**config.mk**
```make
export PLATFORM = ihp-sg13g2
export DESIGN_NAME = fb_write_queue
export DESIGN_NICKNAME = d
export VERILOG_FILES = /design/src/rtl/fb_write_queue.sv
export SDC_FILE = /design/constraint.sdc
export NUM_CORES = 1
export LEC_CHECK = 0
export ABC_CLOCK_PERIOD_IN_PS = 1300
export BUFFER_PORTS_ARGS = -buffer_cell sg13g2_buf_2
export CAP_MARGIN = 30
export CORE_MARGIN = 30
export CORE_UTILIZATION = 55
export CTS_BUF_LIST = sg13g2_buf_4
export DETAILED_ROUTE_END_ITERATION = 10
export GPL_TIMING_DRIVEN = 0
export PLACE_DENSITY = 0.9
export SYNTH_ARGS = -nofsm -noshare
export SYNTH_HDL_FRONTEND = slang
export SYNTH_SLANG_ARGS = --single-unit
```
**constraint.sdc**
```tcl
create_clock -name clk -period 1.3 [get_ports clk]
set_clock_uncertainty 0.05 [all_clocks]
set_input_delay 0.065 -clock clk [delete_from_list [all_inputs] [get_ports clk]]
set_output_delay 0.065 -clock clk [all_outputs]
set_load 0.005 [all_outputs]
```
**src/rtl/fb_write_queue.sv**
```systemverilog
// CPU-to-framebuffer write queue: buffers bus writes, issues them only in CPU slot cycles,
// and runs an in-order constant-byte block fill (screen clear, line erase).
module fb_write_queue #(
  parameter int DEPTH  = 8,
  parameter int ADDR_W = 14,
  parameter int FB_TOP = 16384
) (
  input  logic              clk,
  input  logic              resetb,
  input  logic              slot,
  input  logic              wr_req,
  input  logic [ADDR_W-1:0] wr_addr,
  input  logic [7:0]        wr_data,
  output logic              wr_ready,
  input  logic              fill_start,
  input  logic [ADDR_W-1:0] fill_addr,
  input  logic [ADDR_W-1:0] fill_len,
  input  logic [7:0]        fill_value,
  output logic              fill_busy,
  output logic [ADDR_W-1:0] fb_addr,
  output logic [7:0]        fb_data,
  output logic              fb_wren,
  output logic              empty,
  output logic              overflow,
  input  logic              overflow_clr
);
  localparam int PW = $clog2(DEPTH);
  localparam int CW = PW + 1;

  typedef enum logic [1:0] {IDLE, DRAIN, FILL_WAIT, FILL} state_t;

  state_t            r_state, w_state_nxt;
  logic [ADDR_W-1:0] r_mem_addr [DEPTH];
  logic [7:0]        r_mem_data [DEPTH];
  logic [PW-1:0]     r_wptr, r_rptr;
  logic [CW-1:0]     r_count, w_count_nxt;
  logic [CW-1:0]     r_snap, w_snap_nxt;
  logic [ADDR_W-1:0] r_faddr, r_flen;
  logic [7:0]        r_fval;
  logic              r_fill_busy, r_ovf;
  logic [ADDR_W-1:0] r_last_addr;
  logic [7:0]        r_last_data;

  logic              w_push, w_drop, w_pop, w_drain, w_fill_go, w_last_fill, w_fill_acc, w_wren;
  logic [ADDR_W-1:0] w_fill_addr_mod, w_faddr_inc, w_iss_addr;
  logic [7:0]        w_iss_data;

  assign wr_ready  = (r_count != CW'(DEPTH));
  assign empty     = (r_count == '0);
  assign fill_busy = r_fill_busy;
  assign overflow  = r_ovf;

  assign w_push      = wr_req && wr_ready;
  assign w_drop      = wr_req && !wr_ready;
  // FILL_WAIT drains the entries queued ahead of a pending fill, exactly like DRAIN.
  assign w_drain     = ((r_state == DRAIN) || (r_state == FILL_WAIT)) && !empty;
  assign w_pop       = slot && w_drain;
  assign w_fill_go   = slot && (r_state == FILL);
  assign w_last_fill = w_fill_go && (r_flen == ADDR_W'(1));
  assign w_wren      = w_pop || w_fill_go;
  assign w_fill_acc  = fill_start && !r_fill_busy && (fill_len != '0);
  assign w_count_nxt = r_count + CW'(w_push) - CW'(w_pop);

  assign w_fill_addr_mod = ADDR_W'(int'(fill_addr) % FB_TOP);
  assign w_faddr_inc     = (r_faddr == ADDR_W'(FB_TOP - 1)) ? '0 : r_faddr + ADDR_W'(1);

  assign w_iss_addr = (r_state == FILL) ? r_faddr : r_mem_addr[r_rptr];
  assign w_iss_data = (r_state == FILL) ? r_fval  : r_mem_data[r_rptr];
  assign fb_wren    = w_wren;
  assign fb_addr    = w_wren ? w_iss_addr : r_last_addr;
  assign fb_data    = w_wren ? w_iss_data : r_last_data;

  always_comb begin
    w_state_nxt = r_state;
    w_snap_nxt  = r_snap;
    case (r_state)
      IDLE: begin
        if (w_fill_acc) begin
          w_snap_nxt  = r_count;
          w_state_nxt = (r_count == '0) ? FILL : FILL_WAIT;
        end else if (w_count_nxt != '0) begin
          w_state_nxt = DRAIN;
        end
      end
      DRAIN: begin
        if (w_fill_acc) begin
          // entries present before this edge (minus any popping now) go ahead of the fill
          w_snap_nxt  = r_count - CW'(w_pop);
          w_state_nxt = (w_snap_nxt == '0) ? FILL : FILL_WAIT;
        end else if (w_count_nxt == '0) begin
          w_state_nxt = IDLE;
        end
      end
      FILL_WAIT: begin
        if (w_pop) begin
          w_snap_nxt = r_snap - CW'(1);
          if (r_snap == CW'(1)) w_state_nxt = FILL;
        end
      end
      FILL: begin
        if (w_last_fill) w_state_nxt = (w_count_nxt != '0) ? DRAIN : IDLE;
      end
      default: w_state_nxt = IDLE;
    endcase
  end

  always_ff @(posedge clk) begin
    if (w_push) begin
      r_mem_addr[r_wptr] <= wr_addr;
      r_mem_data[r_wptr] <= wr_data;
    end
  end

  always_ff @(posedge clk or negedge resetb) begin
    if (!resetb) begin
      r_state     <= IDLE;
      r_wptr      <= '0;
      r_rptr      <= '0;
      r_count     <= '0;
      r_snap      <= '0;
      r_faddr     <= '0;
      r_flen      <= '0;
      r_fval      <= '0;
      r_fill_busy <= 1'b0;
      r_ovf       <= 1'b0;
      r_last_addr <= '0;
      r_last_data <= '0;
    end else begin
      r_state <= w_state_nxt;
      r_snap  <= w_snap_nxt;
      r_count <= w_count_nxt;
      if (w_push) r_wptr <= r_wptr + PW'(1);
      if (w_pop)  r_rptr <= r_rptr + PW'(1);
      if (w_drop)            r_ovf <= 1'b1;
      else if (overflow_clr) r_ovf <= 1'b0;
      if (w_wren) begin
        r_last_addr <= w_iss_addr;
        r_last_data <= w_iss_data;
      end
      if (w_fill_acc) begin
        r_faddr     <= w_fill_addr_mod;
        r_flen      <= fill_len;
        r_fval      <= fill_value;
        r_fill_busy <= 1'b1;
      end else if (w_fill_go) begin
        r_faddr <= w_faddr_inc;
        r_flen  <= r_flen - ADDR_W'(1);
        if (w_last_fill) r_fill_busy <= 1'b0;
      end
    end
  end
endmodule

```
# [Yosys cells after proc, flatten, opt, wreduce, memory -nomap -nowiden]
# Memory sizes are Yosys's and may differ from the RTL's.
# Index checks and enable logic that the tools add are counted.
[totals] ram_bits=176 memories=2 ff_bits=76
[op_classes] reduce_logical=26 n_eq_ne=14 mux=31 addsub=8
[mem_list] memory="r_mem_addr" depth=8 width=14 rd=1 rd_ports_with_merged_regs=0 write_ports=1 line_no="33" source="logic [ADDR_W-1:0] r_mem_addr [DEPTH];"
[mem_list] memory="r_mem_data" depth=8 width=8 rd=1 rd_ports_with_merged_regs=0 write_ports=1 line_no="34" source="logic [7:0] r_mem_data [DEPTH];"
[ops] op="two-way mux 14 bit" n=7
[ops] op="two-way mux 8 bit" n=2
[ops] op="adder 14 x 1 -> 14 bit, second input constant" n=1
[ops] op="== test 14 x 1 -> 1 bit, second input constant" n=1
[ops] op="== test 14 bit, second input constant" n=1
[ops] op="two-way mux 2 bit" n=7
[ops] op="nonzero test 14 bit" n=1
[ops] op="subtractor 14 x 1 -> 14 bit, second input constant" n=1
[ops] op="logical NOT 4 bit" n=3
[ops] op="two-way mux 4 bit" n=3
[ops] op="case mux 4 bit (3 select lines)" n=1
[ops] op="two-way mux 1 bit" n=10
[ops] op="logical AND 1 bit" n=8
[ops] op="inequality test 2 bit, second input constant" n=4
[ops] op="case mux 2 bit (4 select lines)" n=1
[ops] op="subtractor 4 x 1 -> 4 bit" n=2
[ops] op="adder 3 x 1 -> 3 bit, second input constant" n=2
[ops] op="nonzero test 2 bit" n=3
[ops] op="AND reduction 5 bit" n=1
[ops] op="adder 4 x 1 -> 4 bit" n=1
[ops] op="== test 2 bit, second input constant" n=2
[ops] op="== test 4 x 1 -> 1 bit, second input constant" n=1
[ops] op="inequality test 4 bit, second input constant" n=1
[ops] op="AND reduction 4 bit" n=1
[ops] op="other kinds (11)" n=14

# [Logic depth before layout (Yosys ltp)]
# Gate-level depths: netlist of the first run.
[depth] ltp_word=9 ltp_mapped=11 ltp_nobuf=7

# [Worst setup path before layout of the first run]
# No wires, ideal clock.
[synth_timing] path_kind="reg2reg" start="reg r_rptr[0]" end="reg r_last_data[0]" slack_ns=-0.096 setup_ns=0.134 path_buffers=3 arrival_time_ns=1.211 stages_incl_launch_ff=7 required_time_ns=1.116 path_cell_list="dfrbpq_1 buf_1 buf_4 buf_1 mux4_1 a221oi_1 o21ai_1"
[synth_between] elab_chain_len=3
[synth_rtl] element="from (decl)" line_no="35" source="logic [PW-1:0] r_wptr, r_rptr;"
[synth_rtl] element="from (signal assigned)" line_no="133" source="if (w_pop) r_rptr <= r_rptr + PW'(1);"
[synth_rtl] element="memory (8 x 8 bit)"
[synth_rtl] element="two-way mux 8 bit" line_no="68" source="assign w_iss_data = (r_state == FILL) ? r_fval : r_mem_data[r_rptr];"
[synth_rtl] element="two-way mux 8 bit"
[synth_rtl] element="net fb_data[0]" line_no="21" source="output logic [7:0] fb_data,"
[synth_rtl] element="to (signal assigned)" line_no="138" source="r_last_data <= w_iss_data;"
[synth_rtl] element="to (decl)" line_no="42" source="logic [7:0] r_last_data;"
# The timed path passes the listed nets, and every way through them passes these cells.
# A chain may end at the register's enable or synchronous reset.

# [Worst setup path in the final report of the first run]
[layout_timing] start="reg r_rptr[2]" end="out fb_addr[9]"
[layout_between] elab_chain_len=3
[layout_rtl] element="memory (8 x 14 bit)"
[layout_rtl] element="two-way mux 14 bit" line_no="67" source="assign w_iss_addr = (r_state == FILL) ? r_faddr : r_mem_addr[r_rptr];"
[layout_rtl] element="two-way mux 14 bit"
[layout_rtl] element="to (decl)" line_no="20" source="output logic [ADDR_W-1:0] fb_addr,"
# Every way passes these cells.

==> results.txt, run 1 <==
WL Metal4 - 11700 µm
Internal - 24400 µW
Largest net degree at the start of global routing - 9
Max cap viols - 0
TAP cells - 0
Sw power - 9010 µW
Comb power frac - 0.361
RSZ-0062 raised after global routing - yes
Peak Freq - 483 MHz
Critical Path Most Common Cell - buf_8
Compound-Gate Fraction of Synth Area - 0.0518
Final core utilization - 0.792
Final Cycle Share - 1.59
Setup violations, final - 257
Vias/cell - 7.38
Total wire length - 73400 µm
Clk slew on worst S/H paths - 0.06 ns
Pleak - 0.888 µW
Finished Layout Cells - 1576
Area grow syn2layout - 41.2%
Clock latency at the later pin of the worst-skew pair - 0.41 ns
Final-report max-slew violation count - 0
Multiplexer share of the synthesized area - 0.230
Largest family of logic cells by synthesized area - multiplexers
Max IR drop VDD - 14.5 mV
Post-route setup slack - -0.772 ns
Share of cells above drive strength 1 - 0.249
Startpoint types - flop
CP max stage delay - 0.37 ns
Synthesized area per cell - 22.9 µm²
Hold Crit Class - primary input to flop
Xor/xnor share of the synthesized area - 0.0251
CP cell instances - buf_1, buf_8, buf_4, buf_8, buf_2, buf_8, a221oi_1, o21ai_1, buf_2
Overflow after GRT - 0
Failing checks - setup timing
Site Rows - 52
CP Class - flop to primary output
Total Power - 33400 µW
CP endpoint kind - primary output
Slowest-stage cell, CP - a221oi_1
Worst Path Max Fanout - 8
Sinks on Clock Net - 252
Worst EP arrival - 1.96 ns
Std-Cell Core Area - 0.0392 mm²
Htree depth - 3
DRT antenna net count - 0
Dpl cells - 1274
Minimum clock period - 2.07 ns
# nets final - 1618
GPL Wtd Cong - 0.546
Register bit total from synthesis - 252
Longest Clk Path Bufs - 3
Post-synthesis simple-gate area fraction - 0.0858
Slew headroom - 0.826
Max-fanout violation count - 0
Final Hold Fails - 0
Most common cell after layout, fill and taps aside - dfrbpq_1
Die height - 260 µm
Req. time, crit path - 1.19 ns
Worst Max-Slew Pin Slew - 0.436 ns
First-pass GRT wire length - 90600 µm
Post-DR wirelength/cell - 46.6 µm
Die X - 260 µm
Vias in the first global route - 10600
Hold_ws - 0.0275 ns
Die area - 0.0676 mm²
Synth Cell Area - 0.0220 mm²
Distinct cells, synth - 38
Synthesized instance count - 963
Number of diodes - 0
DRT iter0 DRCs - 1314
Sequential Power Share - 0.523
Inserted Clock Buffers - 51
Number of I/O pins - 91
Remaining DRCs - 0
CTS tree - done
Metal2 Wirelength - 34800 µm
Root Buffer - buf_4
Number of detailed-route iterations in the first pass - 4
Commonest non-fill, non-tap cells in the layout - 243 x dfrbpq_1, 186 x mux2_1, 176 x tiehi
Dpl hpwl - 35000 µm
Outcome - complete, but fails checks
IO Port Bufs - 67
Power per cell area - 1080 mW/mm²
Clock network power share - 0.116
Warnings from Yosys - 1
Initial antenna violation count - 0
Sequential fraction of the synthesis area - 0.561
Starting Density - 0.561
Switching share of power - 0.270
Via count - 11600
GRT Util Overall - 0.119
Final setup TNS - -70.07 ns
DR WL Metal3 - 26900 µm
==> state kept, by name (all words and copies together), names as in the netlist <==
register and cells:
r_mem_addr 112, r_mem_data 64, r_faddr 14, r_flen 14
r_last_addr 14, r_fval 8, r_last_data 8, r_count 4
r_snap 4, r_rptr 3, r_wptr 3, r_state 2
fill_busy 1, overflow 1
==> metrics by stage <==
stage	setup WS, ns	instance area, µm²
finish	-0.772	31100
global route	-0.830	31100
CTS	-0.490	29300
detailed placement	-1.03	24400
global placement	-0.405	23900
floorplan	-0.0108	23300
==> kinds of logic (layout without fill, tap and decap cells) <==
family                    after synthesis  after routing
DFF                                   252            252
muxes                                 231            231
and+or+nand+nor                       214            214
AOI/OAI and AO/OA                     116            116
buffers and inverters                 111            549
xor gates and xnor gates               38             38
other                                   1            176
==> Yosys cell counts <==
master    instances  area share
nor4_2            4      0.0040
xor2_1           18       0.012
and4_1            2      0.0013
o21ai_1          87       0.036
nor2_1           22      0.0073
buf_4            12      0.0079
buf_16            1      0.0021
buf_8             3      0.0032
xnor2_1          20       0.013
a22oi_1           3      0.0015
inv_1            10      0.0025
nand3b_1          2      0.0012
dfrbpq_1        252        0.56
nand2_2           2     0.00099
nor2b_1          14      0.0058
nand2_1          83       0.027
and2_1            1     0.00041
buf_1            59       0.019
or2_1             4      0.0016
nor2_2            1     0.00049
inv_2             1     0.00033
a21oi_1          10      0.0041
nor4_1            6      0.0030
tiehi             1     0.00033
nor3_1            7      0.0029
a21o_1            3      0.0017
or3_1             4      0.0023
inv_4             1     0.00049
mux4_1           44       0.076
buf_2            24      0.0099
and3_1            2      0.0012
a221oi_1         13      0.0086
mux2_1          187        0.15
or4_1             2      0.0013
nand2b_1         14      0.0058
nor3_2            1     0.00074
nand4_1           7      0.0035
nand3_1          36       0.015
==> metal layers <==
| layer | track usage | part of all wire | vias to the layer above |
|---|---|---|---|
| Metal5 | 0 | 0.00074 | - |
| Metal4 | 0.0224 | 0.16 | 22 |
| Metal3 | 0.156 | 0.37 | 1163 |
| Metal2 | 0.316 | 0.47 | 5751 |
| Metal1 | - | - | 4699 |
==> worst paths after layout <==
check / cells past startpoint / to / startpoint / slack (ns)
min in group asynchronous: 2 / r_last_addr[1] / resetb / 0.06
max in group asynchronous: 4 / r_flen[10] / resetb / 0.46
worst max-delay path: 9 / fb_addr[9] / r_rptr[2] / -0.77
worst max register to register: 15 / r_last_addr[11] / r_state[1] / -0.71
worst min register to register: 2 / r_last_addr[7] / r_last_addr[7] / 0.25
worst min-delay path: 6 / r_flen[2] / fill_start / 0.03
==> critical path, delay by kind of cell, from the launching register on <==
family / cells / cell delay [ns]
buf+inv: 7 / 0.78
compound gates: 2 / 0.59
flops: 1 / 0.19
==> area by class of cell <==
type | instances | area (µm²)
plain buffers | 85 | 1400
clock buffers | 57 | 827
clock inverters | 18 | 103
fillers | 1070 | 8170
inverters | 12 | 83.5
multi-input cells | 599 | 8840
flip-flops and latches | 252 | 12400
tie cells | 176 | 1280
repair buffers | 377 | 6180
==> repair_timing <==
item,4_1_cts,5_1_grt
setup buffers,148,107
pin swaps,52,70
resized for setup,257,196
endpoints found under the hold margin,214,0
setup endpoints to repair,264,273
gates cloned,0,0
hold buffers,62,0
==> power by group through the flow <==
stage / clock network [µW] / registers (µW) / logic [µW]
final: 3880 / 17500 / 12100
after global routing: 4030 / 17700 / 12500
after CTS: 3460 / 17000 / 9370
after detailed placement: 0 / 17100 / 7320
after global placement: 0 / 16800 / 6860
after floorplan: 0 / 16500 / 5700
No activity file was read; power rests on OpenSTA's default activity.
==> run 2: changes to the inputs <==
- ABC_AREA: unset -> 1
==> run 2 against run 1 <==
Compared with the run above: power up 22%; register-to-register slack about the same; critical path depth up 2; fmax down 5.9%; largest cell class unchanged; sequential share of layout area down 1.4 points; non-clock buffer count up 42; first-iteration DRC count up 120%; die area down 0.56%; routed wire length up 35%; via count up 40%; setup slack worse by 0.13 ns; sequential power about the same; the flow still finishes with violations (setup timing); highest routed layer unchanged; largest power group is now combinational cells.
==> results.txt, run 2 <==
Outcome - complete, but fails checks (unchanged)
Failing checks - setup timing (unchanged)
Switching share of power - 0.384 (was 0.270)
GRT Util Overall - 0.145 (was 0.119)
# nets final - 2091 (was 1618)
DRT antenna net count - 0 (unchanged)
Die X - 259 µm (was 260 µm)
Hold Crit Class - primary input to flop (unchanged)
Die area - 0.0672 mm² (was 0.0676 mm²)
Area contributors post-synth - dfrbpq_1 57%, a21oi_1 8.4%, o21ai_1 7.1%, nand2_1 5.7%, nor2_1 4.5% (was dfrbpq_1 56%, mux2_1 15%, mux4_1 7.6%, o21ai_1 3.6%, nand2_1 2.7%)
Final setup TNS - -82.92 ns (was -70.07 ns)
Sequential fraction of the synthesis area - 0.565 (was 0.561)
Clock latency at the later pin of the worst-skew pair - 0.44 ns (was 0.41 ns)
CP endpoint kind - primary output (unchanged)
CP cell instances - buf_8, nor2_2, buf_8, buf_1, a221oi_1, o21ai_1, o21ai_1, nor2_2, a21oi_1, o21ai_1, buf_2 (was buf_1, buf_8, buf_4, buf_8, buf_2, buf_8, a221oi_1, o21ai_1, buf_2)
Most common cell after layout, fill and taps aside - dfrbpq_1 (unchanged)
CTS tree - done (unchanged)
R2R setup slack - -0.72 ns (was -0.71 ns)
Max-fanout violation count - 0 (unchanged)
CP Class - flop to primary output (unchanged)
WL Metal4 - 27200 µm (was 11700 µm)
Register bit total from synthesis - 252 (unchanged)
Post-synthesis simple-gate area fraction - 0.163 (was 0.0858)
Sequential cell area - 0.0124 mm² (about the same)
Dominant synthesized flop cell - dfrbpq_1 (unchanged)
Synthesized area per cell - 15.8 µm² (was 22.9 µm²)
Overflow after GRT - 0 (unchanged)
Number of I/O pins - 91 (unchanged)
Final Hold Fails - 0 (unchanged)
Max IR drop VDD - 18.7 mV (was 14.5 mV)
Xor/xnor share of the synthesized area - 0.0133 (was 0.0251)
DR WL Metal3 - 34200 µm (was 26900 µm)
Worst Path Max Fanout - 7 (was 8)
Largest family of logic cells by synthesized area - compound AO/OA/AOI/OAI gates (was multiplexers)
Final Instance Area - 0.0323 mm² (was 0.0311 mm²)
Inserted Clock Buffers - 51 (unchanged)
Htree depth - 3 (unchanged)
Total Power - 40700 µW (was 33400 µW)
Clk slew on worst S/H paths - 0.06 ns (about the same)
Reg2reg end - r_last_addr[5] (was r_last_addr[11])
Max cap viols - 0 (unchanged)
Largest Register - r_mem_addr (unchanged)
Minimum clock period - 2.20 ns (was 2.07 ns)
Std-Cell Core Area - 0.0391 mm² (was 0.0392 mm²)
Final Cycle Share - 1.69 (was 1.59)
Internal - 25000 µW (was 24400 µW)
Vias/cell - 7.91 (was 7.38)
Post-Place Setup Slack - -0.990 ns (was -1.03 ns)
Root Buffer - buf_4 (unchanged)
Footprint of the multi-input gates - 0.00877 mm² (was 0.00884 mm²)
Via count - 16300 (was 11600)
Die height - 259 µm (was 260 µm)
Hold_ws - 0.120 ns (was 0.0275 ns)
Sinks on Clock Net - 252 (unchanged)
Number of diodes - 0 (unchanged)
R2R depth - 18 (was 15)
Share of the synthesized area in the top cell type - 0.565 (was 0.561)
Comb power frac - 0.464 (was 0.361)
Pleak - 0.831 µW (was 0.888 µW)
Fill cells - 989 (was 1070)
Req. time, crit path - 1.19 ns (about the same)
Site Rows - 52 (unchanged)
Commonest non-fill, non-tap cells in the layout - 240 x dfrbpq_1, 176 x tiehi, 170 x o21ai_1 (was 243 x dfrbpq_1, 186 x mux2_1, 176 x tiehi)
GPL Wtd Cong - 0.520 (was 0.546)
Dpl hpwl - 44900 µm (was 35000 µm)
Top cells by instance count after synthesis - 252 x dfrbpq_1, 203 x a21oi_1, 173 x nand2_1, 170 x o21ai_1, 139 x inv_1 (was 252 x dfrbpq_1, 187 x mux2_1, 87 x o21ai_1, 83 x nand2_1, 59 x buf_1)
Vias in the first global route - 13200 (was 10600)
Number of detailed-route iterations in the first pass - 6 (was 4)
Setup violations, final - 261 (was 257)
Slowest-stage cell, CP - dfrbpq_2 (was a221oi_1)
Sw power - 15600 µW (was 9010 µW)
Share of cells above drive strength 1 - 0.284 (was 0.249)
Synthesized instance count - 1385 (was 963)
Cell taking the most area after synthesis - dfrbpq_1 (unchanged)
Total wire length - 99300 µm (was 73400 µm)
Peak Freq - 454 MHz (was 483 MHz)
Warnings from Yosys - 1 (unchanged)
Dpl cell area - 0.0246 mm² (was 0.0244 mm²)
Post-route setup slack - -0.902 ns (was -0.772 ns)
Clock network power share - 0.104 (was 0.116)
Worst Max-Slew Pin Slew - 0.354 ns (was 0.436 ns)
Min-Delay Endpoint - r_flen[12] (was r_flen[2])
Startpoint types - flop (unchanged)
Max FFs per register - 112 (unchanged)
Remaining DRCs - 0 (unchanged)
Largest registers - r_mem_addr (112), r_mem_data (64) (unchanged)
Initial antenna violation count - 0 (unchanged)
Reg2reg start - r_rptr[0] (was r_state[1])
Sequential Power Share - 0.431 (was 0.523)
Longest Clk Path Bufs - 3 (unchanged)
CP max stage delay - 0.22 ns (was 0.37 ns)
Metal2 Wirelength - 36300 µm (was 34800 µm)
WP buf/inv - 4 (was 7)
IO Port Bufs - 90 (was 67)
First-pass GRT wire length - 110000 µm (was 90600 µm)
Compound-Gate Fraction of Synth Area - 0.183 (was 0.0518)
Area grow syn2layout - 47.6% (was 41.2%)
Synth Cell Area - 0.0219 mm² (was 0.0220 mm²)
Hold Crit Start - slot (was fill_start)
Critical Path Most Common Cell - o21ai_1 (was buf_8)
TAP cells - 0 (unchanged)
Largest net degree at the start of global routing - 9 (unchanged)
Most common cell in the netlist - dfrbpq_1 (unchanged)
Hold Crit Depth - 7 (was 6)
Final-report max-slew violation count - 0 (unchanged)
Worst EP arrival - 2.09 ns (was 1.96 ns)
Post-DR wirelength/cell - 48.2 µm (was 46.6 µm)
DRT iter0 DRCs - 2838 (was 1314)
Slew headroom - 0.859 (was 0.826)
Starting Density - 0.559 (was 0.561)
Distinct cells, synth - 30 (was 38)
Power per cell area - 1260 mW/mm² (was 1080 mW/mm²)
Multiplexer share of the synthesized area - 0.00747 (was 0.230)
RSZ-0062 raised after global routing - yes (unchanged)
Top Family by Delay on Critical Path - compound AO/OA/AOI/OAI gates (was buffers and inverters)
run 2: cell types whose count changed after synthesis, moves of 15 or more:
cell / before / now
a21oi_1: 10 / 203
mux4_1: 44 / 0
buf_1: 59 / 78
o21ai_1: 87 / 170
nand3_1: 36 / 84
a22oi_1: 3 / 37
buf_2: 24 / 9
xor2_1: 18 / 3
mux2_1: 187 / 9
nand2_1: 83 / 173
inv_1: 10 / 139
nor2_1: 22 / 136
run 2: metal layers:
layer | vias up | share of wire | GRT usage
Metal2 | 7449 | 0.37 | 0.345
Metal5 | - | 0.016 | 0
Metal1 | 5983 | - | -
Metal3 | 2538 | 0.34 | 0.189
Metal4 | 326 | 0.27 | 0.0696
run 2: how the worst max path moves through the flow:
| stage | endpoint | cells after the start | start |
|---|---|---|---|
| 5_1_grt | fb_data[5] | 11 | r_rptr[0] |
| 2_1_floorplan | r_state[0] | 15 | r_count[1] |
| 3_5_place_dp | fb_data[0] | 13 | r_rptr[1] |
| 4_1_cts | fb_data[0] | 12 | r_rptr[1] |
| 6_report | fb_data[5] | 11 | r_rptr[0] |
| 3_3_place_gp | fb_data[4] | 11 | r_rptr[1] |
run 2: cell families after synthesis:
| group | Yosys count |
|---|---|
| AOI/OAI and AO/OA | 425 |
| xor gates and xnor gates | 20 |
| buffers and inverters | 232 |
| DFF | 252 |
| muxes | 9 |
| other | 1 |
| and+or+nand+nor | 446 |
run 2: final cells by class:
type,count,share of cell area
Clock inverter,29,0.00579
Multi-Input combinational cell,900,0.272
Timing Repair Buffer,424,0.191
Buffer,80,0.0557
Clock buffer,57,0.0257
Inverter,142,0.0271
Sequential cell,252,0.383
Tie cell,176,0.0396
run 2: what timing repair did:
item / 4_1_cts / 5_1_grt
hold buffers: 61 / 1
endpoints found under the setup margin: 266 / 267
setup buffers: 79 / 126
endpoints found under the hold margin: 216 / 1
pin swaps: 35 / 77
resized for setup: 371 / 342
run 2: tightest hold or removal path: stages:
cell	delay [ns]
buf_2	0.07
nand2_2	0.08
inv_8	0.04
buf_1	0.07
buf_1	0.08
nand2_2	0.03
nand3_1	0.09
run 2: per-stage QoR:
| step | std cells | util |
|---|---|---|
| after CTS | 1963 | 0.751 |
| after global routing | 2060 | 0.826 |
| final | 2060 | 0.826 |
| after detailed placement | 1741 | 0.631 |
| after global placement | 1650 | 0.614 |
| after floorplan | 1560 | - |
run 2: power groups by stage:
stage | Sequential [µW] | Combinational, µW | Clock (µW)
2_1_floorplan | 16400 | 5950 | 0
3_3_place_gp | 16700 | 8930 | 0
3_5_place_dp | 16800 | 9860 | 0
4_1_cts | 16800 | 13300 | 3630
5_1_grt | 17600 | 19100 | 4350
6_report | 17500 | 18900 | 4240
==> run 3: changes to the inputs <==
- MAX_ROUTING_LAYER: unset -> Metal4
==> run 3 against run 2 <==
Compared with the run above: the flow still finishes with violations (setup timing); sequential cell count stayed put; critical path type unchanged; highest routed layer is now Metal4; clock power is 2% lower; register-to-register slack worse by 0.19 ns; non-clock buffer count is 5 higher; power is 0.76% lower; core utilization is 0.82 points lower; global-route usage is 5.5 points higher; final cell count is 0.24% higher; sequential share of layout area is 0.39 points higher; via count is 0.35% lower; critical path depth is 1 higher.
==> results.txt, run 3 (synthesis results as in run 2) <==
Final core utilization - 0.818 (was 0.826)
Largest registers - r_mem_addr (112), r_mem_data (64) (unchanged)
Post-DR wirelength/cell - 47.3 µm (was 48.2 µm)
Final-report max-slew violation count - 0 (unchanged)
Worst EP arrival - 2.12 ns (was 2.09 ns)
Worst Max-Slew Pin Slew - 0.363 ns (was 0.354 ns)
Worst Path Max Fanout - 5 (was 7)
Max-fanout violation count - 0 (unchanged)
Longest Clk Path Bufs - 3 (unchanged)
Max cap viols - 0 (unchanged)
Via count - 16200 (was 16300)
Footprint of the multi-input gates - 0.00863 mm² (was 0.00877 mm²)
Share of cells above drive strength 1 - 0.261 (was 0.284)
Hold Crit Start - slot (unchanged)
Fill cells - 1058 (was 989)
GPL Wtd Cong - 0.647 (was 0.520)
Std-Cell Core Area - 0.0391 mm² (unchanged)
Pleak - 0.833 µW (was 0.831 µW)
RSZ-0062 raised after global routing - yes (unchanged)
CTS tree - done (unchanged)
Commonest non-fill, non-tap cells in the layout - 240 x dfrbpq_1, 176 x tiehi, 170 x o21ai_1 (unchanged)
Site Rows - 52 (unchanged)
Number of detailed-route iterations in the first pass - 10 (was 6)
Htree depth - 3 (unchanged)
Minimum clock period - 2.23 ns (was 2.20 ns)
Sequential cell area - 0.0124 mm² (unchanged)
Final Cycle Share - 1.72 (was 1.69)
Root Buffer - buf_4 (unchanged)
DRT iter0 DRCs - 2786 (was 2838)
Vias/cell - 7.86 (was 7.91)
Number of diodes - 0 (unchanged)
Slew headroom - 0.855 (was 0.859)
IO Port Bufs - 90 (unchanged)
Clk slew on worst S/H paths - 0.07 ns (was 0.06 ns)
Die area - 0.0672 mm² (unchanged)
CP endpoint kind - primary output (unchanged)
Setup violations, final - 262 (was 261)
Die X - 259 µm (unchanged)
Reg2reg start - r_state[1] (was r_rptr[0])
Dpl hpwl - 44900 µm (unchanged)
DRT antenna net count - 0 (unchanged)
Inserted Clock Buffers - 51 (unchanged)
Starting Density - 0.559 (unchanged)
Crit. Startpoint - r_rptr[1] (was r_rptr[0])
Startpoint types - flop (unchanged)
Remaining DRCs - 0 (unchanged)
Number of I/O pins - 91 (unchanged)
Outcome - complete, but fails checks (unchanged)
First-pass GRT wire length - 110000 µm (about the same)
Max FFs per register - 112 (unchanged)
Area grow syn2layout - 46.1% (was 47.6%)
Total wire length - 97600 µm (was 99300 µm)
Post-route setup slack - -0.933 ns (was -0.902 ns)
Total Power - 40300 µW (was 40700 µW)
Final Hold Fails - 0 (unchanged)
TAP cells - 0 (unchanged)
Hold_ws - 0.0410 ns (was 0.120 ns)
Failing checks - setup timing (unchanged)
Final Instance Area - 0.0319 mm² (was 0.0323 mm²)
Die height - 259 µm (unchanged)
Initial antenna violation count - 0 (unchanged)
Most common cell after layout, fill and taps aside - dfrbpq_1 (unchanged)
Overflow after GRT - 0 (unchanged)
Power per cell area - 1260 mW/mm² (about the same)
Hold Crit Class - primary input to flop (unchanged)
Largest Register - r_mem_addr (unchanged)
Sinks on Clock Net - 252 (unchanged)
Final setup TNS - -76.21 ns (was -82.92 ns)
GRT Util Overall - 0.200 (was 0.145)
Largest net degree at the start of global routing - 9 (unchanged)
CP Class - flop to primary output (unchanged)
Peak Freq - 448 MHz (was 454 MHz)
Vias in the first global route - 13300 (was 13200)
Clock latency at the later pin of the worst-skew pair - 0.45 ns (was 0.44 ns)
Max IR drop VDD - 66.4 mV (was 18.7 mV)
Req. time, crit path - 1.19 ns (about the same)
# nets final - 2096 (was 2091)
Dpl cell area - 0.0246 mm² (unchanged)
==> run 3: path summary, 6_finish.rpt <==
check / slack, ns / end / cells after the start
min reg2reg: 0.26 / r_mem_data[3][0] / 2
min: 0.04 / r_faddr[0] / 4
max in group asynchronous: 0.03 / fill_busy / 5
max: -0.93 / fb_addr[0] / 12
min in group asynchronous: 0.36 / r_wptr[2] / 3
max reg2reg: -0.91 / r_state[0] / 17
==> run 3: worst max-delay path: stages, from the launching register on <==
cell	delay, ns
dfrbpq_2	0.29
inv_4	0.05
nor2_2	0.08
buf_8	0.10
buf_16	0.07
buf_16	0.07
buf_16	0.07
buf_1	0.09
nand2_1	0.08
nand3_1	0.06
nand3_1	0.32
a22oi_1	0.24
buf_2	0.16
==> run 3: where the power goes <==
group | switching (µW) | internal, µW
logic | 11000 | 7680
registers | 1950 | 15500
clock network | 2460 | 1710
total | 15400 | 24900
==> run 3: what timing repair did <==
| action | CTS | global route |
|---|---|---|
| endpoints found under the setup margin | 266 | 267 |
| hold buffers | 61 | 1 |
| pin swaps | 35 | 73 |
| setup buffers | 79 | 117 |
| hold endpoints to repair | 216 | 1 |
| gates resized for setup | 371 | 284 |
==> run 3: per-layer routing <==
metal / global-route usage / up-vias / routed length (µm)
Metal1: - / 5982 / -
Metal2: 0.343 / 7432 / 36100
Metal3: 0.190 / 2825 / 35400
Metal4: 0.0709 / 0 / 26100
Metal5: - / - / 0
==> run 3: area by class of cell <==
type | instances | share of cell area
buffer | 83 | 0.0558
clock buffer | 57 | 0.0259
clock inverter | 29 | 0.00585
inverter | 142 | 0.0276
multi-input combinational | 900 | 0.270
sequential | 252 | 0.387
tie | 176 | 0.0400
timing repair buffer | 426 | 0.187
==> run 3: per-stage QoR <==
step,cells,worst slack [ns]
6_report,2065,-0.933
4_1_cts,1963,-0.539
3_3_place_gp,1650,-0.632
2_1_floorplan,1560,-0.140
3_5_place_dp,1741,-0.990
5_1_grt,2065,-0.976
